File: config.mk
export PLATFORM = ihp-sg13g2
export DESIGN_NAME = freelist_ctrl
export DESIGN_NICKNAME = d
export VERILOG_FILES = /design/src/rtl/freelist_ctrl_pkg.sv /design/src/rtl/freelist_pick_n.sv /design/src/rtl/freelist_ctrl.sv
export SDC_FILE = /design/constraint.sdc
export NUM_CORES = 1
export LEC_CHECK = 0
export BUFFER_PORTS_ARGS = -buffer_cell sg13g2_buf_2
export CAP_MARGIN = 20
export CORE_ASPECT_RATIO = 0.75
export CORE_MARGIN = 22
export CORE_UTILIZATION = 41
export CTS_CLUSTER_SIZE = 8
export DETAILED_ROUTE_END_ITERATION = 8
export GPL_TIMING_DRIVEN = 0
export PLACE_DENSITY = 0.66
export SYNTH_ARGS = -nofsm -noshare
export SYNTH_HDL_FRONTEND = slang
export SYNTH_SLANG_ARGS = --single-unit
File: constraint.sdc
create_clock -name clock -period 8.32 [get_ports clock]
set_input_delay 0.416 -clock clock [delete_from_list [all_inputs] [get_ports clock]]
set_output_delay 0.416 -clock clock [all_outputs]
set_load 0.01 [all_outputs]
File: src/rtl/freelist_ctrl_pkg.sv
// Shared constants and types for the physical-register free list.
// WAYS and PRF fall back to 4 and 64 when not supplied on the command line.
`ifndef WAYS
`define WAYS 4
`endif
`ifndef PRF
`define PRF 64
`endif

package freelist_ctrl_pkg;
    localparam int PRF_N      = `PRF;
    localparam int ARF_N      = 32;
    localparam int PR_IDX_W   = $clog2(PRF_N);
    localparam int FREE_CNT_W = $clog2(PRF_N + 1);

    typedef logic [PR_IDX_W-1:0] pr_idx_t;

    // Architectural registers 0..ARF-1 start mapped; everything above starts free.
    localparam logic [PRF_N-1:0] RESET_FREE_VEC = {{(PRF_N - ARF_N){1'b1}}, {ARF_N{1'b0}}};
endpackage

File: src/rtl/freelist_pick_n.sv
// Combinational N-of-M picker: even picks take the lowest remaining free bit,
// odd picks the highest, each pick removed before the next is chosen.
module freelist_pick_n #(
    parameter int M = 64,
    parameter int N = 4,
    parameter int W = $clog2(M)
) (
    input  logic [M-1:0]        free_vec,
    output logic [N-1:0][W-1:0] pick_idx,
    output logic [N-1:0]        pick_valid
);
    logic [M-1:0] avail;

    always_comb begin
        avail      = free_vec;
        pick_idx   = '0;
        pick_valid = '0;
        for (int k = 0; k < N; k++) begin
            // The last hit in scan order wins, so scanning downward yields the lowest index.
            if ((k % 2) == 0) begin
                for (int i = M - 1; i >= 0; i--) begin
                    if (avail[i]) begin
                        pick_idx[k]   = W'(i);
                        pick_valid[k] = 1'b1;
                    end
                end
            end else begin
                for (int i = 0; i < M; i++) begin
                    if (avail[i]) begin
                        pick_idx[k]   = W'(i);
                        pick_valid[k] = 1'b1;
                    end
                end
            end
            if (pick_valid[k]) begin
                avail[pick_idx[k]] = 1'b0;
            end
        end
    end
endmodule

File: src/rtl/freelist_ctrl.sv
// Rename-stage free-list manager with speculative and architectural free vectors.
// Define FREELIST_CHECK_EN to build the sticky consistency checker behind fl_error.
`ifndef WAYS
`define WAYS 4
`endif

module freelist_ctrl
    import freelist_ctrl_pkg::*;
#(
    parameter int WAYS = `WAYS,
    parameter int PRF  = PRF_N,
    parameter int ARF  = ARF_N,
    parameter int PW   = $clog2(PRF)
) (
    input  logic                      clock,
    input  logic                      reset_n,
    input  logic [WAYS-1:0]           alloc_req,
    output logic [WAYS-1:0][PW-1:0]   alloc_pr,
    output logic [WAYS-1:0]           alloc_valid,
    output logic                      alloc_stall,
    input  logic [WAYS-1:0]           ret_en,
    input  logic [WAYS-1:0][PW-1:0]   ret_old_pr,
    input  logic [WAYS-1:0][PW-1:0]   ret_new_pr,
    input  logic                      squash,
    output logic [$clog2(PRF+1)-1:0]  free_count,
    output logic                      fl_error
);
    localparam int CW = $clog2(PRF + 1);
    localparam logic [PRF-1:0] RST_FREE = PRF'(RESET_FREE_VEC);

    logic [PRF-1:0]           spec_free_q, spec_free_d;
    logic [PRF-1:0]           arch_free_q, arch_free_d;
    logic [CW-1:0]            free_count_q, free_count_d;
    logic [WAYS-1:0][PW-1:0]  pick_idx;
    logic [WAYS-1:0]          pick_valid;
    logic [PRF-1:0]           granted_bits, released_bits, retired_new_bits;
    logic [CW-1:0]            n_req;

    freelist_pick_n #(.M(PRF), .N(WAYS), .W(PW)) u_pick (
        .free_vec   (spec_free_q),
        .pick_idx   (pick_idx),
        .pick_valid (pick_valid)
    );

    // Grants are all-or-nothing against the registered count; squash overrides everything.
    always_comb begin
        n_req        = CW'($countones(alloc_req));
        alloc_stall  = (n_req > free_count_q) && !squash;
        alloc_valid  = alloc_req & {WAYS{!alloc_stall && !squash}};
        alloc_pr     = '0;
        granted_bits = '0;
        for (int k = 0; k < WAYS; k++) begin
            if (alloc_valid[k] && pick_valid[k]) begin
                alloc_pr[k]               = pick_idx[k];
                granted_bits[pick_idx[k]] = 1'b1;
            end
        end
    end

    always_comb begin
        released_bits    = '0;
        retired_new_bits = '0;
        for (int k = 0; k < WAYS; k++) begin
            if (ret_en[k]) begin
                released_bits[ret_old_pr[k]]    = 1'b1;
                retired_new_bits[ret_new_pr[k]] = 1'b1;
            end
        end
        arch_free_d  = (arch_free_q | released_bits) & ~retired_new_bits;
        spec_free_d  = squash ? arch_free_d : ((spec_free_q & ~granted_bits) | released_bits);
        free_count_d = CW'($countones(spec_free_d));
    end

    always_ff @(posedge clock or negedge reset_n) begin
        if (!reset_n) begin
            spec_free_q  <= RST_FREE;
            arch_free_q  <= RST_FREE;
            free_count_q <= CW'(PRF - ARF);
        end else begin
            spec_free_q  <= spec_free_d;
            arch_free_q  <= arch_free_d;
            free_count_q <= free_count_d;
        end
    end

    assign free_count = free_count_q;

`ifdef FREELIST_CHECK_EN
    logic err_q, err_d, err_event;

    // Flags double frees, duplicate releases in one cycle, and retiring an arch-free PR.
    always_comb begin
        err_event = 1'b0;
        for (int k = 0; k < WAYS; k++) begin
            if (ret_en[k]) begin
                if (spec_free_q[ret_old_pr[k]]) err_event = 1'b1;
                if (arch_free_q[ret_new_pr[k]]) err_event = 1'b1;
                for (int j = 0; j < k; j++) begin
                    if (ret_en[j] && (ret_old_pr[j] == ret_old_pr[k])) err_event = 1'b1;
                end
            end
        end
        err_d = err_q | err_event;
    end

    always_ff @(posedge clock or negedge reset_n) begin
        if (!reset_n) begin
            err_q <= 1'b0;
        end else begin
            err_q <= err_d;
        end
    end

    always_ff @(posedge clock) begin
        if (reset_n && err_event) begin
            $error("freelist_ctrl: free-list consistency violation");
        end
    end

    assign fl_error = err_q;
`else
    assign fl_error = 1'b0;
`endif
endmodule

---- Word-level counts from Yosys, hierarchy flattened ----
Cells that the tools add are included.
operators by class
  $add $sub $neg .......................... 66
  $mul .................................... 0
  div/mod/pow operators ................... 0
  order comparisons ....................... 25
  equality and inequality tests ........... 0
  shift operators ......................... 0
  multiplexer cells ....................... 554
  bitwise gates (word level) .............. 22
  reductions and logical operators ........ 20
operators by type and width
  kind                                                                                 count
  6-bit 2-to-1 mux                                                                     196
  64-bit 2-to-1 mux                                                                    16
  64-bit bitwise OR                                                                    11
  64-bit AND                                                                           5
  64-bit inverter                                                                      5
  1-bit 2-to-1 mux                                                                     270
  5-bit 2-to-1 mux                                                                     32
  6-bit by 7-bit less-than comparator with 1-bit output, second input constant         12
  1-bit demux with 6-bit select                                                        12
  6-bit by 1-bit greater-or-equal comparator with 1-bit output, second input constant  12
  1-bit by 1-bit adder with 2-bit output                                               34
  4-bit 2-to-1 mux                                                                     16
  2-bit by 2-bit adder with 3-bit output                                               17
  3-bit by 3-bit adder with 4-bit output                                               8
  3-bit 2-to-1 mux                                                                     8
  4-bit by 4-bit adder with 5-bit output                                               4
  1-bit logical AND                                                                    18
  5-bit by 5-bit adder with 6-bit output                                               2
  2-bit 2-to-1 mux                                                                     4
  6-bit by 6-bit adder with 7-bit output                                               1
  3-bit by 7-bit > comparator with 1-bit output                                        1
  4-bit AND                                                                            1
  1-bit zero test                                                                      2
storage, ports and cells
  register bits ........................... 135
  latch bits .............................. 0
  RAM bits ................................ 0
  ROM bits ................................ 0
  input bits .............................. 59
  output and inout port bits .............. 37
  logic and storage cells ................. 690
  memories ................................ 0

---- Logic depth before layout (Yosys ltp) ----
Gate-level depths: netlist (run 1).
  depth in word-level cells ............... 291
  mapped depth ............................ 69
  gate-level depth less buffers ........... 46

---- By module ----
Synthesis (run 1) repeated with hierarchy kept, for this count alone.
unflattened totals
  cells, all modules ...................... 4353
  area total of the unflattened synthesis .. 48611.4 µm²
by module, submodules not included
  module           instances  cells each  area each (µm²)  sequential area each (µm²)
  freelist_ctrl    1          2728        32261.2          6613.5
  freelist_pick_n  1          1625        16350.2          0.0

---- Worst setup path after synthesis (run 1) ----
OpenSTA, ideal clock, no wires.
  path type ............................... register to register
  start ................................... register spec_free_q[7]
  end ..................................... register free_count_q[5] (netlist: free_count[5])
  library setup time ...................... 127 ps
  arrival ................................. 7246 ps
  required time ........................... 8193 ps
  slack ................................... 947 ps
  cell stages (with the launch flop) ...... 64
  buffers on the path ..................... 18
  period minus slack after synthesis ...... 7373 ps
  path through ............................ dfrbpq_1 > buf_4 > or2_1 > buf_1 > or4_1 > a21oi_2 > and4_1 > buf_2 > a21o_1 > buf_8 > nand3_1 > buf_2 > o21ai_1 > buf_2 > nand3_1 > buf_1 > nor4_2 > and2_1 > (+28 left out) > xnor2_1 > xnor2_1 > xnor2_1 > xnor2_1 > o21ai_1 > xnor2_1 > xnor2_1 > xor2_1 > xnor2_1 > xnor2_1 > xnor2_1 > xnor2_1 > a21o_2 > nand3b_1 > nand3_1 > a21o_1 > a22oi_1 > xnor2_1
on the way
  longest elaborated chain between the ends .. 235
  elaborated cells on any way between the ends .. 505
  classes of those cells .................. add/sub: 63; order compare: 8; mux: 414; bitwise: 12; reduce/logical: 8
ends and longest elaborated chain
  what                                                                                                                                                         line                                        RTL
  start, declared                                                                                                                                              freelist_ctrl.sv:31                         logic [PRF-1:0] spec_free_q, spec_free_d;
  start signal, assigned                                                                                                                                       freelist_ctrl.sv:80                         spec_free_q <= spec_free_d;
  6-bit 2-to-1 mux (8 in series)                                                                                                                               freelist_pick_n.sv:22                       if (avail[i]) begin
  6-bit by 7-bit less-than comparator with 1-bit output (implied by the code) or 6-bit by 1-bit greater-or-equal comparator with 1-bit output (tied branches)  freelist_pick_n.sv:36, freelist_ctrl.sv:55
  1-bit logical AND (implied by the code)                                                                                                                      freelist_pick_n.sv:36, freelist_ctrl.sv:55
  1-bit 2-to-1 mux (implied by the code)                                                                                                                       freelist_pick_n.sv:36, freelist_ctrl.sv:55
  1-bit demux with 6-bit select                                                                                                                                freelist_pick_n.sv:36, freelist_ctrl.sv:55
  64-bit inverter (no source line)                                                                                                                             -
  64-bit AND (no source line)                                                                                                                                  -
  64-bit 2-to-1 mux                                                                                                                                            freelist_pick_n.sv:35                       if (pick_valid[k]) begin
  (+212 left out)                                                                                                                                              -
  64-bit bitwise OR *                                                                                                                                          freelist_ctrl.sv:70                         spec_free_d = squash ? arch_free_d : ((spec_free_q & ~granted_bits) | released_bits);
  64-bit 2-to-1 mux *                                                                                                                                          freelist_ctrl.sv:70
  1-bit by 1-bit adder with 2-bit output (implied by the code)                                                                                                 freelist_ctrl.sv:71                         free_count_d = CW'($countones(spec_free_d));
  2-bit by 2-bit adder with 3-bit output (implied by the code)                                                                                                 freelist_ctrl.sv:71
  3-bit by 3-bit adder with 4-bit output (implied by the code)                                                                                                 freelist_ctrl.sv:71
  4-bit by 4-bit adder with 5-bit output (implied by the code)                                                                                                 freelist_ctrl.sv:71
  5-bit by 5-bit adder with 6-bit output (implied by the code)                                                                                                 freelist_ctrl.sv:71
  6-bit by 6-bit adder with 7-bit output (implied by the code) *                                                                                               freelist_ctrl.sv:71
  end signal, assigned                                                                                                                                         freelist_ctrl.sv:78                         free_count_q <= CW'(PRF - ARF);
  end signal, assigned                                                                                                                                         freelist_ctrl.sv:82                         free_count_q <= free_count_d;
  end, declared                                                                                                                                                freelist_ctrl.sv:33                         logic [CW-1:0] free_count_q, free_count_d;
Every way passes the cells marked *; elsewhere a longest branch is shown, timed or not.

---- Final worst setup path (run 1) ----
  start ................................... register spec_free_q[40]
  end ..................................... register free_count_q[5] (netlist: free_count[5])
on the way
  longest elaborated chain between the ends .. 268
  elaborated cells on any way between the ends .. 571
  classes of those cells .................. add/sub: 63; order compare: 8; mux: 480; bitwise: 12; reduce/logical: 8
ends and longest elaborated chain
  what                                                                                                                                                         line
  6-bit 2-to-1 mux (41 in series)                                                                                                                              freelist_pick_n.sv:22
  6-bit by 7-bit less-than comparator with 1-bit output (implied by the code) or 6-bit by 1-bit greater-or-equal comparator with 1-bit output (tied branches)  freelist_pick_n.sv:36, freelist_ctrl.sv:55
  1-bit logical AND (implied by the code)                                                                                                                      freelist_pick_n.sv:36, freelist_ctrl.sv:55
  1-bit 2-to-1 mux (implied by the code)                                                                                                                       freelist_pick_n.sv:36, freelist_ctrl.sv:55
  1-bit demux with 6-bit select                                                                                                                                freelist_pick_n.sv:36, freelist_ctrl.sv:55
  64-bit inverter (no source line)                                                                                                                             -
  64-bit AND (no source line)                                                                                                                                  -
  64-bit 2-to-1 mux                                                                                                                                            freelist_pick_n.sv:35
  (+212 left out)                                                                                                                                              -
  64-bit bitwise OR *                                                                                                                                          freelist_ctrl.sv:70
  64-bit 2-to-1 mux *                                                                                                                                          freelist_ctrl.sv:70
  1-bit by 1-bit adder with 2-bit output (implied by the code)                                                                                                 freelist_ctrl.sv:71
  2-bit by 2-bit adder with 3-bit output (implied by the code)                                                                                                 freelist_ctrl.sv:71
  3-bit by 3-bit adder with 4-bit output (implied by the code)                                                                                                 freelist_ctrl.sv:71
  4-bit by 4-bit adder with 5-bit output (implied by the code)                                                                                                 freelist_ctrl.sv:71
  5-bit by 5-bit adder with 6-bit output (implied by the code)                                                                                                 freelist_ctrl.sv:71
  6-bit by 6-bit adder with 7-bit output (implied by the code) *                                                                                               freelist_ctrl.sv:71
Marks and branches as above.

==> results of run 1 <==
-- path summary, 6_finish.rpt --
check / startpoint / depth (start not counted) / to
worst max-delay path: spec_free_q[40] / 69 / free_count[5]
worst min-delay path: arch_free_q[31] / 2 / arch_free_q[31]
worst max register to register: spec_free_q[40] / 69 / free_count[5]
worst min register to register: arch_free_q[31] / 2 / arch_free_q[31]
max in group asynchronous: reset_n / 6 / arch_free_q[13]
min in group asynchronous: reset_n / 3 / spec_free_q[30]
-- cells by family (layout without fill, tap and decap cells) --
kind of cell / Yosys count / in the layout / synth area share, %
multiplexers: 17 / 17 / 0.691
AND/OR/NAND/NOR: 1711 / 1711 / 35.0
flip-flops: 135 / 135 / 14.8
XOR/XNOR: 108 / 108 / 3.51
other: 1 / 1 / 0.0163
buffers and inverters: 855 / 1672 / 17.9
AO/OA/AOI/OAI: 1157 / 1157 / 28.0
-- stage by stage --
step           hold WS [ns]  power (W)  instance area, um2  cells  setup TNS [ns]
2_1_floorplan         0.267    0.00742               44600   3984               0
3_3_place_gp          0.283    0.00877               45100   4032           -8.37
3_5_place_dp          0.289    0.00896               46000   4158          -23.61
4_1_cts               0.292     0.0121               53600   4628           -2.62
5_1_grt               0.306     0.0133               55600   4801           -7.67
6_report              0.297     0.0124               55600   4801           -6.07
-- flip-flops by register name, summed over array words and instances (netlist names) --
signal       count
free_count       7
arch_free_q     64
spec_free_q     64
-- final cells by class --
| cell class | instances | area share, % |
|---|---|---|
| multi-input combinational | 2993 | 55.4 |
| timing repair buffer | 799 | 13.8 |
| buffer | 612 | 12.8 |
| sequential | 135 | 11.9 |
| clock buffer | 49 | 4.00 |
| inverter | 205 | 2.02 |
| clock inverter | 7 | 0.0686 |
| tie | 1 | 0.0131 |
-- timing repair --
item,4_1_cts,5_1_grt
endpoints found under the setup margin,46,7
setup buffers,472,224
gates resized for setup,364,130
pin swaps,260,235
-- worst max-delay path: cells and delay by family (launching register included) --
kind / cells / cell delay (ns)
simple gates: 19 / 2.83
buf+inv: 25 / 2.82
compound gates: 13 / 1.95
xor+xnor: 12 / 1.48
flops: 1 / 0.17
-- power breakdown --
group | internal, W | switching (W)
Clock | 0.000854 | 0.000306
Combinational | 0.00450 | 0.00523
Sequential | 0.00144 | 0.0000544
-- routing by layer --
layer,up-vias,wire length (um),track usage [%],share of wire (%)
Metal5,-,14600,3.52,7.6
Metal4,783,25500,2.74,13
Metal1,15600,-,-,-
Metal2,16200,66400,32.9,34
Metal3,3735,86000,28.8,45
-- cells in the final DEF, fill, tap and decap left out, types with 38 or more instances in the layout --
master,netlist,routed
a21o_1,128,117
a21oi_1,256,215
a21oi_2,21,62
a221oi_1,194,194
a22oi_1,208,208
and2_1,163,158
buf_1,334,874
buf_16,4,75
buf_2,130,231
buf_4,131,161
buf_8,51,119
dfrbpq_1,135,130
inv_1,204,207
nand2_1,396,376
nand2b_1,80,76
nand3_1,158,158
nand4_1,102,102
nor2_1,294,265
nor2_2,13,42
nor2b_1,79,71
nor3_1,126,112
nor4_2,21,38
o21ai_1,349,349
or2_1,59,58
xnor2_1,84,84
==> results.tsv, run 1 <==
stage	metric	value	unit
run_status	result of the run	finished with violations	
run_status	failing checks	max-fanout violations, negative setup slack	
placement	count of input and output buffers	48	
yosys	synthesized instance count	3984	
yosys	Post-Synthesis Cell Area	0.0446	mm2
layout	NumNets Final	4855	
sta	number of pins exceeding their max-slew limit in the final report	0	
yosys	area share of the leading cell type in the synthesized netlist	14.8	%
global_route	initial antenna violation count	0	
power_and_ir_drop	P per Cell Area	223	mW/mm2
global_route	leftover overflow at the end of global routing	0	
floorplan	Initial Util	41.4	%
power_and_ir_drop	worst vdd ir	0.0715	V
worst_setup_path	Worst Path Arrival	9.57	ns
layout	combined flip-flop and latch cell area	0.00662	mm2
cts	cell chosen for the clock root	buf_16	
worst_setup_path	Most Frequent Cell on Critical Path	xnor2_1	
layout	fraction of final layout cells sized beyond drive strength 1	17.6	%
floorplan	Die W	425	um
sta	post-layout minimum cycle time	9.40	ns
cts	total of hold buffers inserted after clock tree synthesis	0	
global_route	maximum number of pins on one net before global-route repair	17	
layout	area added between synthesis and finish	24.5	%
global_route	number of global-route vias before repair	32700	
drt	Detailed Route WL	192000	um
yosys	commonest cells in the synthesized netlist	nand2_1, o21ai_1, buf_1	
yosys	most frequent cell after synthesis	nand2_1	
hold_path	worst hold path type	flip-flop to flip-flop	
cts	number of sinks on the clock net	135	
cts	clock latency reported for the late side of the worst-skew pair	0.29	ns
drt	ANT nets after route	0	
cts	maximum count of clock buffers along a single path	3	
yosys	average instance area after synthesis	11.2	um2
layout	Final Core Density	51.5	%
yosys	number of distinct library cells after synthesis	45	
yosys	total of flip-flops plus latches after synthesis	135	
power_and_ir_drop	leakage component of the power	3630	nW
cts	number of buffers inserted during clock tree synthesis	49	
global_route	wire length of the first global-routing pass	264000	um
floorplan	Well Taps	0	
sta	slew at the pin closest to its max-slew limit	0.707	ns
drt	Routed WL per cell	40.1	um
yosys	top flip-flop cell by instance count after synthesis	dfrbpq_1	
layout	multi-input combinational cell area	0.0308	mm2
floorplan	Core Region	0.108	mm2
floorplan	number of rows in the core area	75	
global_route	total track usage	16.9	%
layout	filler cell count in the final layout	6515	
yosys	Ys Warns	1	
worst_setup_path	Critical Path RT	8.49	ns
worst_setup_path	Worst Path Class, Setup	flip-flop to flip-flop	
run	reported max-cap violation count	0	
sta	pins over their fanout limit	1	
floorplan	die area	0.140	mm2
sta	Rel. slew slack	71.8	%
worst_setup_path	R2R setup slack	-1.08	ns
sta	count of final setup violators	7	
placement	worst slack at placement	-3.05	ns
layout	# diodes	0	
cts	Reg clk slew, reported paths	0.02	ns
drt	number of design rule violations left after detail routing	0	
worst_setup_path	slowest CP cell	a221oi_1	
drt	number of detailed-route iterations in the first pass	6	
yosys	post-synth net total	4043	
drt	Avg Vias per Cell	7.55	
cts	clock tree from TritonCTS	built	
floorplan	number of top-level design ports	96	
sta	top achievable clock speed	106	MHz
yosys	proportion of synthesized chip area in sequential cells	14.8	%
worst_setup_path	largest fanout on the critical path	8	
worst_setup_path	Worst setup EP type	flip-flop	
placement	detailed placer's ending HPWL	152000	um
floorplan	die span in y	330	um
yosys	most area-hungry cell type in the Yosys netlist	dfrbpq_1	
worst_setup_path	startpoint type of the worst setup path	flip-flop	
cts	number of H-tree levels	5	
drt	First DRT Iteration DRCs	4309	
worst_setup_path	maximum cell stage delay along the critical path	0.41	ns
drt	count of vias placed by the detailed router	36200	
sta	setup repair after global routing missed its margin	true	
sta	final number of hold-violating endpoints	0	
yosys	most area-consuming cells after synthesis	dfrbpq_1, o21ai_1, nand2_1	
sta	ratio of final minimum period to clock period	113	%
placement	GP Congestion	0.755	
sta	largest clock skew in the final design	0.0105	ns
sta	Final Worst Setup Slack	-1.08	ns
(Power assumes the default switching activity.)
==> run 2: changes to the inputs <==
--- a/config.mk
+++ b/config.mk
@@ -10,6 +10,7 @@
 export CORE_ASPECT_RATIO = 0.75
 export CORE_MARGIN = 22
 export CORE_UTILIZATION = 41
+export CTS_BUF_LIST = sg13g2_buf_2
 export CTS_CLUSTER_SIZE = 8
 export DETAILED_ROUTE_END_ITERATION = 8
 export GPL_TIMING_DRIVEN = 0
@@ -17,3 +18,4 @@
 export SYNTH_ARGS = -nofsm -noshare
 export SYNTH_HDL_FRONTEND = slang
 export SYNTH_SLANG_ARGS = --single-unit
+export TNS_END_PERCENT = 100
==> constraint.sdc (replaced) <==
create_clock -name clock -period 8.32 [get_ports clock]
set_input_delay 0.416 -clock clock [delete_from_list [all_inputs] [get_ports clock]]
set_output_delay 0.416 -clock clock [all_outputs]
set_load 0.02 [all_outputs]
==> run 2 against run 1 <==
The flow still finishes with violations (max-fanout violations, negative setup slack). Sequential power about the same. Clock skew up 0.025 ns. Combinational power up 7%. Flip-flop and latch count unchanged. Final cell count down 0.35%. Register-to-register slack worse by 0.18 ns. Critical endpoint unchanged. Highest routed layer unchanged.
==> results.tsv, run 2 (same netlist as run 1, synthesis figures left out) <==
stage	metric	value	unit
worst_setup_path	beginning of the critical path	spec_free_q[6]	
floorplan	number of top-level design ports	96	
layout	# diodes	0	
drt	Routed WL per cell	40.1	um
drt	Metal3 WL post-DR	85900	um
placement	detailed placer's ending HPWL	152000	um
sta	Rel. slew slack	74.7	%
drt	First DRT Iteration DRCs	4301	
worst_setup_path	Most Frequent Cell on Critical Path	xnor2_1	
sta	pins over their fanout limit	1	
run_status	result of the run	finished with violations	
sta	number of pins exceeding their max-slew limit in the final report	0	
cts	number of H-tree levels	5	
layout	leading cell type in the layout, fill and taps excluded	buf_1	
floorplan	Well Taps	0	
hold_path	depth of the worst hold-timing path	2	
worst_setup_path	Worst path top cell family by delay	compound AO/OA/AOI/OAI gates	
placement	GP Congestion	0.755	
worst_setup_path	startpoint type of the worst setup path	flip-flop	
sta	count of final setup violators	7	
layout	NumNets Final	4838	
run	reported max-cap violation count	0	
sta	top achievable clock speed	104	MHz
floorplan	die area	0.140	mm2
cts	number of sinks on the clock net	135	
floorplan	number of rows in the core area	75	
sta	Min Hold Slack	0.302	ns
worst_setup_path	total buffers and inverters traversed by the critical path	24	
global_route	number of global-route vias before repair	32600	
drt	count of vias placed by the detailed router	36100	
drt	Metal2 wire length	66800	um
worst_setup_path	Worst Path Class, Setup	flip-flop to flip-flop	
hold_path	Min-Delay Startpoint	arch_free_q[1]	
placement	# placed instances	4158	
global_route	maximum number of pins on one net before global-route repair	17	
layout	area added between synthesis and finish	19.7	%
sta	Final Worst Setup Slack	-1.26	ns
sta	setup repair after global routing missed its margin	true	
cts	Reg clk slew, reported paths	0.06	ns
cts	clock tree from TritonCTS	built	
drt	number of design rule violations left after detail routing	0	
global_route	wire length of the first global-routing pass	262000	um
worst_setup_path	Worst setup EP type	flip-flop	
placement	worst slack at placement	-3.05	ns
floorplan	Die W	425	um
drt	number of detailed-route iterations in the first pass	6	
drt	ANT nets after route	0	
worst_setup_path	largest fanout on the critical path	8	
cts	clock latency reported for the late side of the worst-skew pair	0.49	ns
hold_path	worst hold path type	flip-flop to flip-flop	
placement	count of input and output buffers	48	
worst_setup_path	cell count of the worst reg-to-reg path	69	
power_and_ir_drop	Power, Total	0.0122	W
worst_setup_path	number of stages on the worst setup path	69	
drt	Detailed Route WL	192000	um
worst_setup_path	Worst Path Arrival	9.93	ns
cts	number of buffers inserted during clock tree synthesis	49	
global_route	leftover overflow at the end of global routing	0	
power_and_ir_drop	worst vdd ir	0.0594	V
worst_setup_path	maximum cell stage delay along the critical path	0.33	ns
drt	routed length on Metal4	24200	um
worst_setup_path	Critical Path RT	8.66	ns
sta	post-layout minimum cycle time	9.58	ns
global_route	initial antenna violation count	2	
layout	fraction of final layout cells sized beyond drive strength 1	17.5	%
cts	cell chosen for the clock root	buf_2	
power_and_ir_drop	P per Cell Area	229	mW/mm2
floorplan	Core Region	0.108	mm2
worst_setup_path	worst reg2reg path startpoint	spec_free_q[6]	
sta	slew at the pin closest to its max-slew limit	0.634	ns
worst_setup_path	slowest CP cell	a221oi_1	
cts	total of hold buffers inserted after clock tree synthesis	0	
drt	highest layer used for signal routing	Metal5	
power_and_ir_drop	leakage component of the power	3680	nW
sta	ratio of final minimum period to clock period	115	%
layout	non-filler cells, final	4784	
floorplan	die span in y	330	um
cts	maximum count of clock buffers along a single path	3	
global_route	total track usage	16.8	%
layout	leading cell types in the layout, fill and taps excluded	buf_1, nand2_1, o21ai_1	
floorplan	Initial Util	41.4	%
run_status	failing checks	max-fanout violations, negative setup slack	
sta	final number of hold-violating endpoints	0	
sta	largest clock skew in the final design	0.0357	ns
drt	Avg Vias per Cell	7.54	
-- run 2: cell count changes in the layout (fill, tap and decap cells not counted), sizes merged --
cell / previous run / this run
buf: 1460 / 1443
-- run 2: final timing paths --
kind | endpoint | slack [ns]
worst min register to register | arch_free_q[1] | 0.30
worst max-delay path | free_count[5] | -1.26
max in group asynchronous | arch_free_q[25] | 6.86
worst min-delay path | arch_free_q[1] | 0.30
worst max register to register | free_count[5] | -1.26
min in group asynchronous | spec_free_q[30] | 0.57
-- run 2: worst min-delay path: stages (launching register included) --
cell and delay, ns:
dfrbpq_1 0.18, inv_1 0.03, a21oi_1 0.06
-- run 2: area by class of cell --
type | instances | area, um2
Timing Repair Buffer | 781 | 7280
Sequential cell | 135 | 6620
Buffer | 613 | 7160
Clock inverter | 7 | 38.1
Clock buffer | 49 | 445
Multi-Input combinational cell | 2993 | 30800
Inverter | 205 | 1130
Fill cell | 6720 | 54500
Tie cell | 1 | 7.26
-- run 2: through the flow --
step / util (%) / TNS [ns] / cell area [um2]
after detailed placement: 42.6 / -23.63 / 46000
after floorplan: - / 0 / 44600
after CTS: 48.0 / -2.62 / 51800
after global routing: 49.5 / -8.60 / 53400
final: 49.5 / -7.66 / 53400
after global placement: 41.8 / -8.37 / 45100
-- run 2: timing repair --
| action | in CTS | in global routing |
|---|---|---|
| pin swaps | 237 | 212 |
| setup buffers | 485 | 185 |
| gates resized for setup | 359 | 116 |
| endpoints found under the setup margin | 45 | 7 |
-- run 2: layer usage --
metal / vias up / GRT usage, %
Metal1: 15500 / -
Metal2: 16200 / 32.5
Metal3: 3552 / 28.6
Metal4: 835 / 2.60
Metal5: - / 3.69
-- run 2: where the power goes --
group	internal [W]	switching, W
logic	0.00498	0.00545
registers	0.00144	0.0000552
clock network	0.000119	0.000187
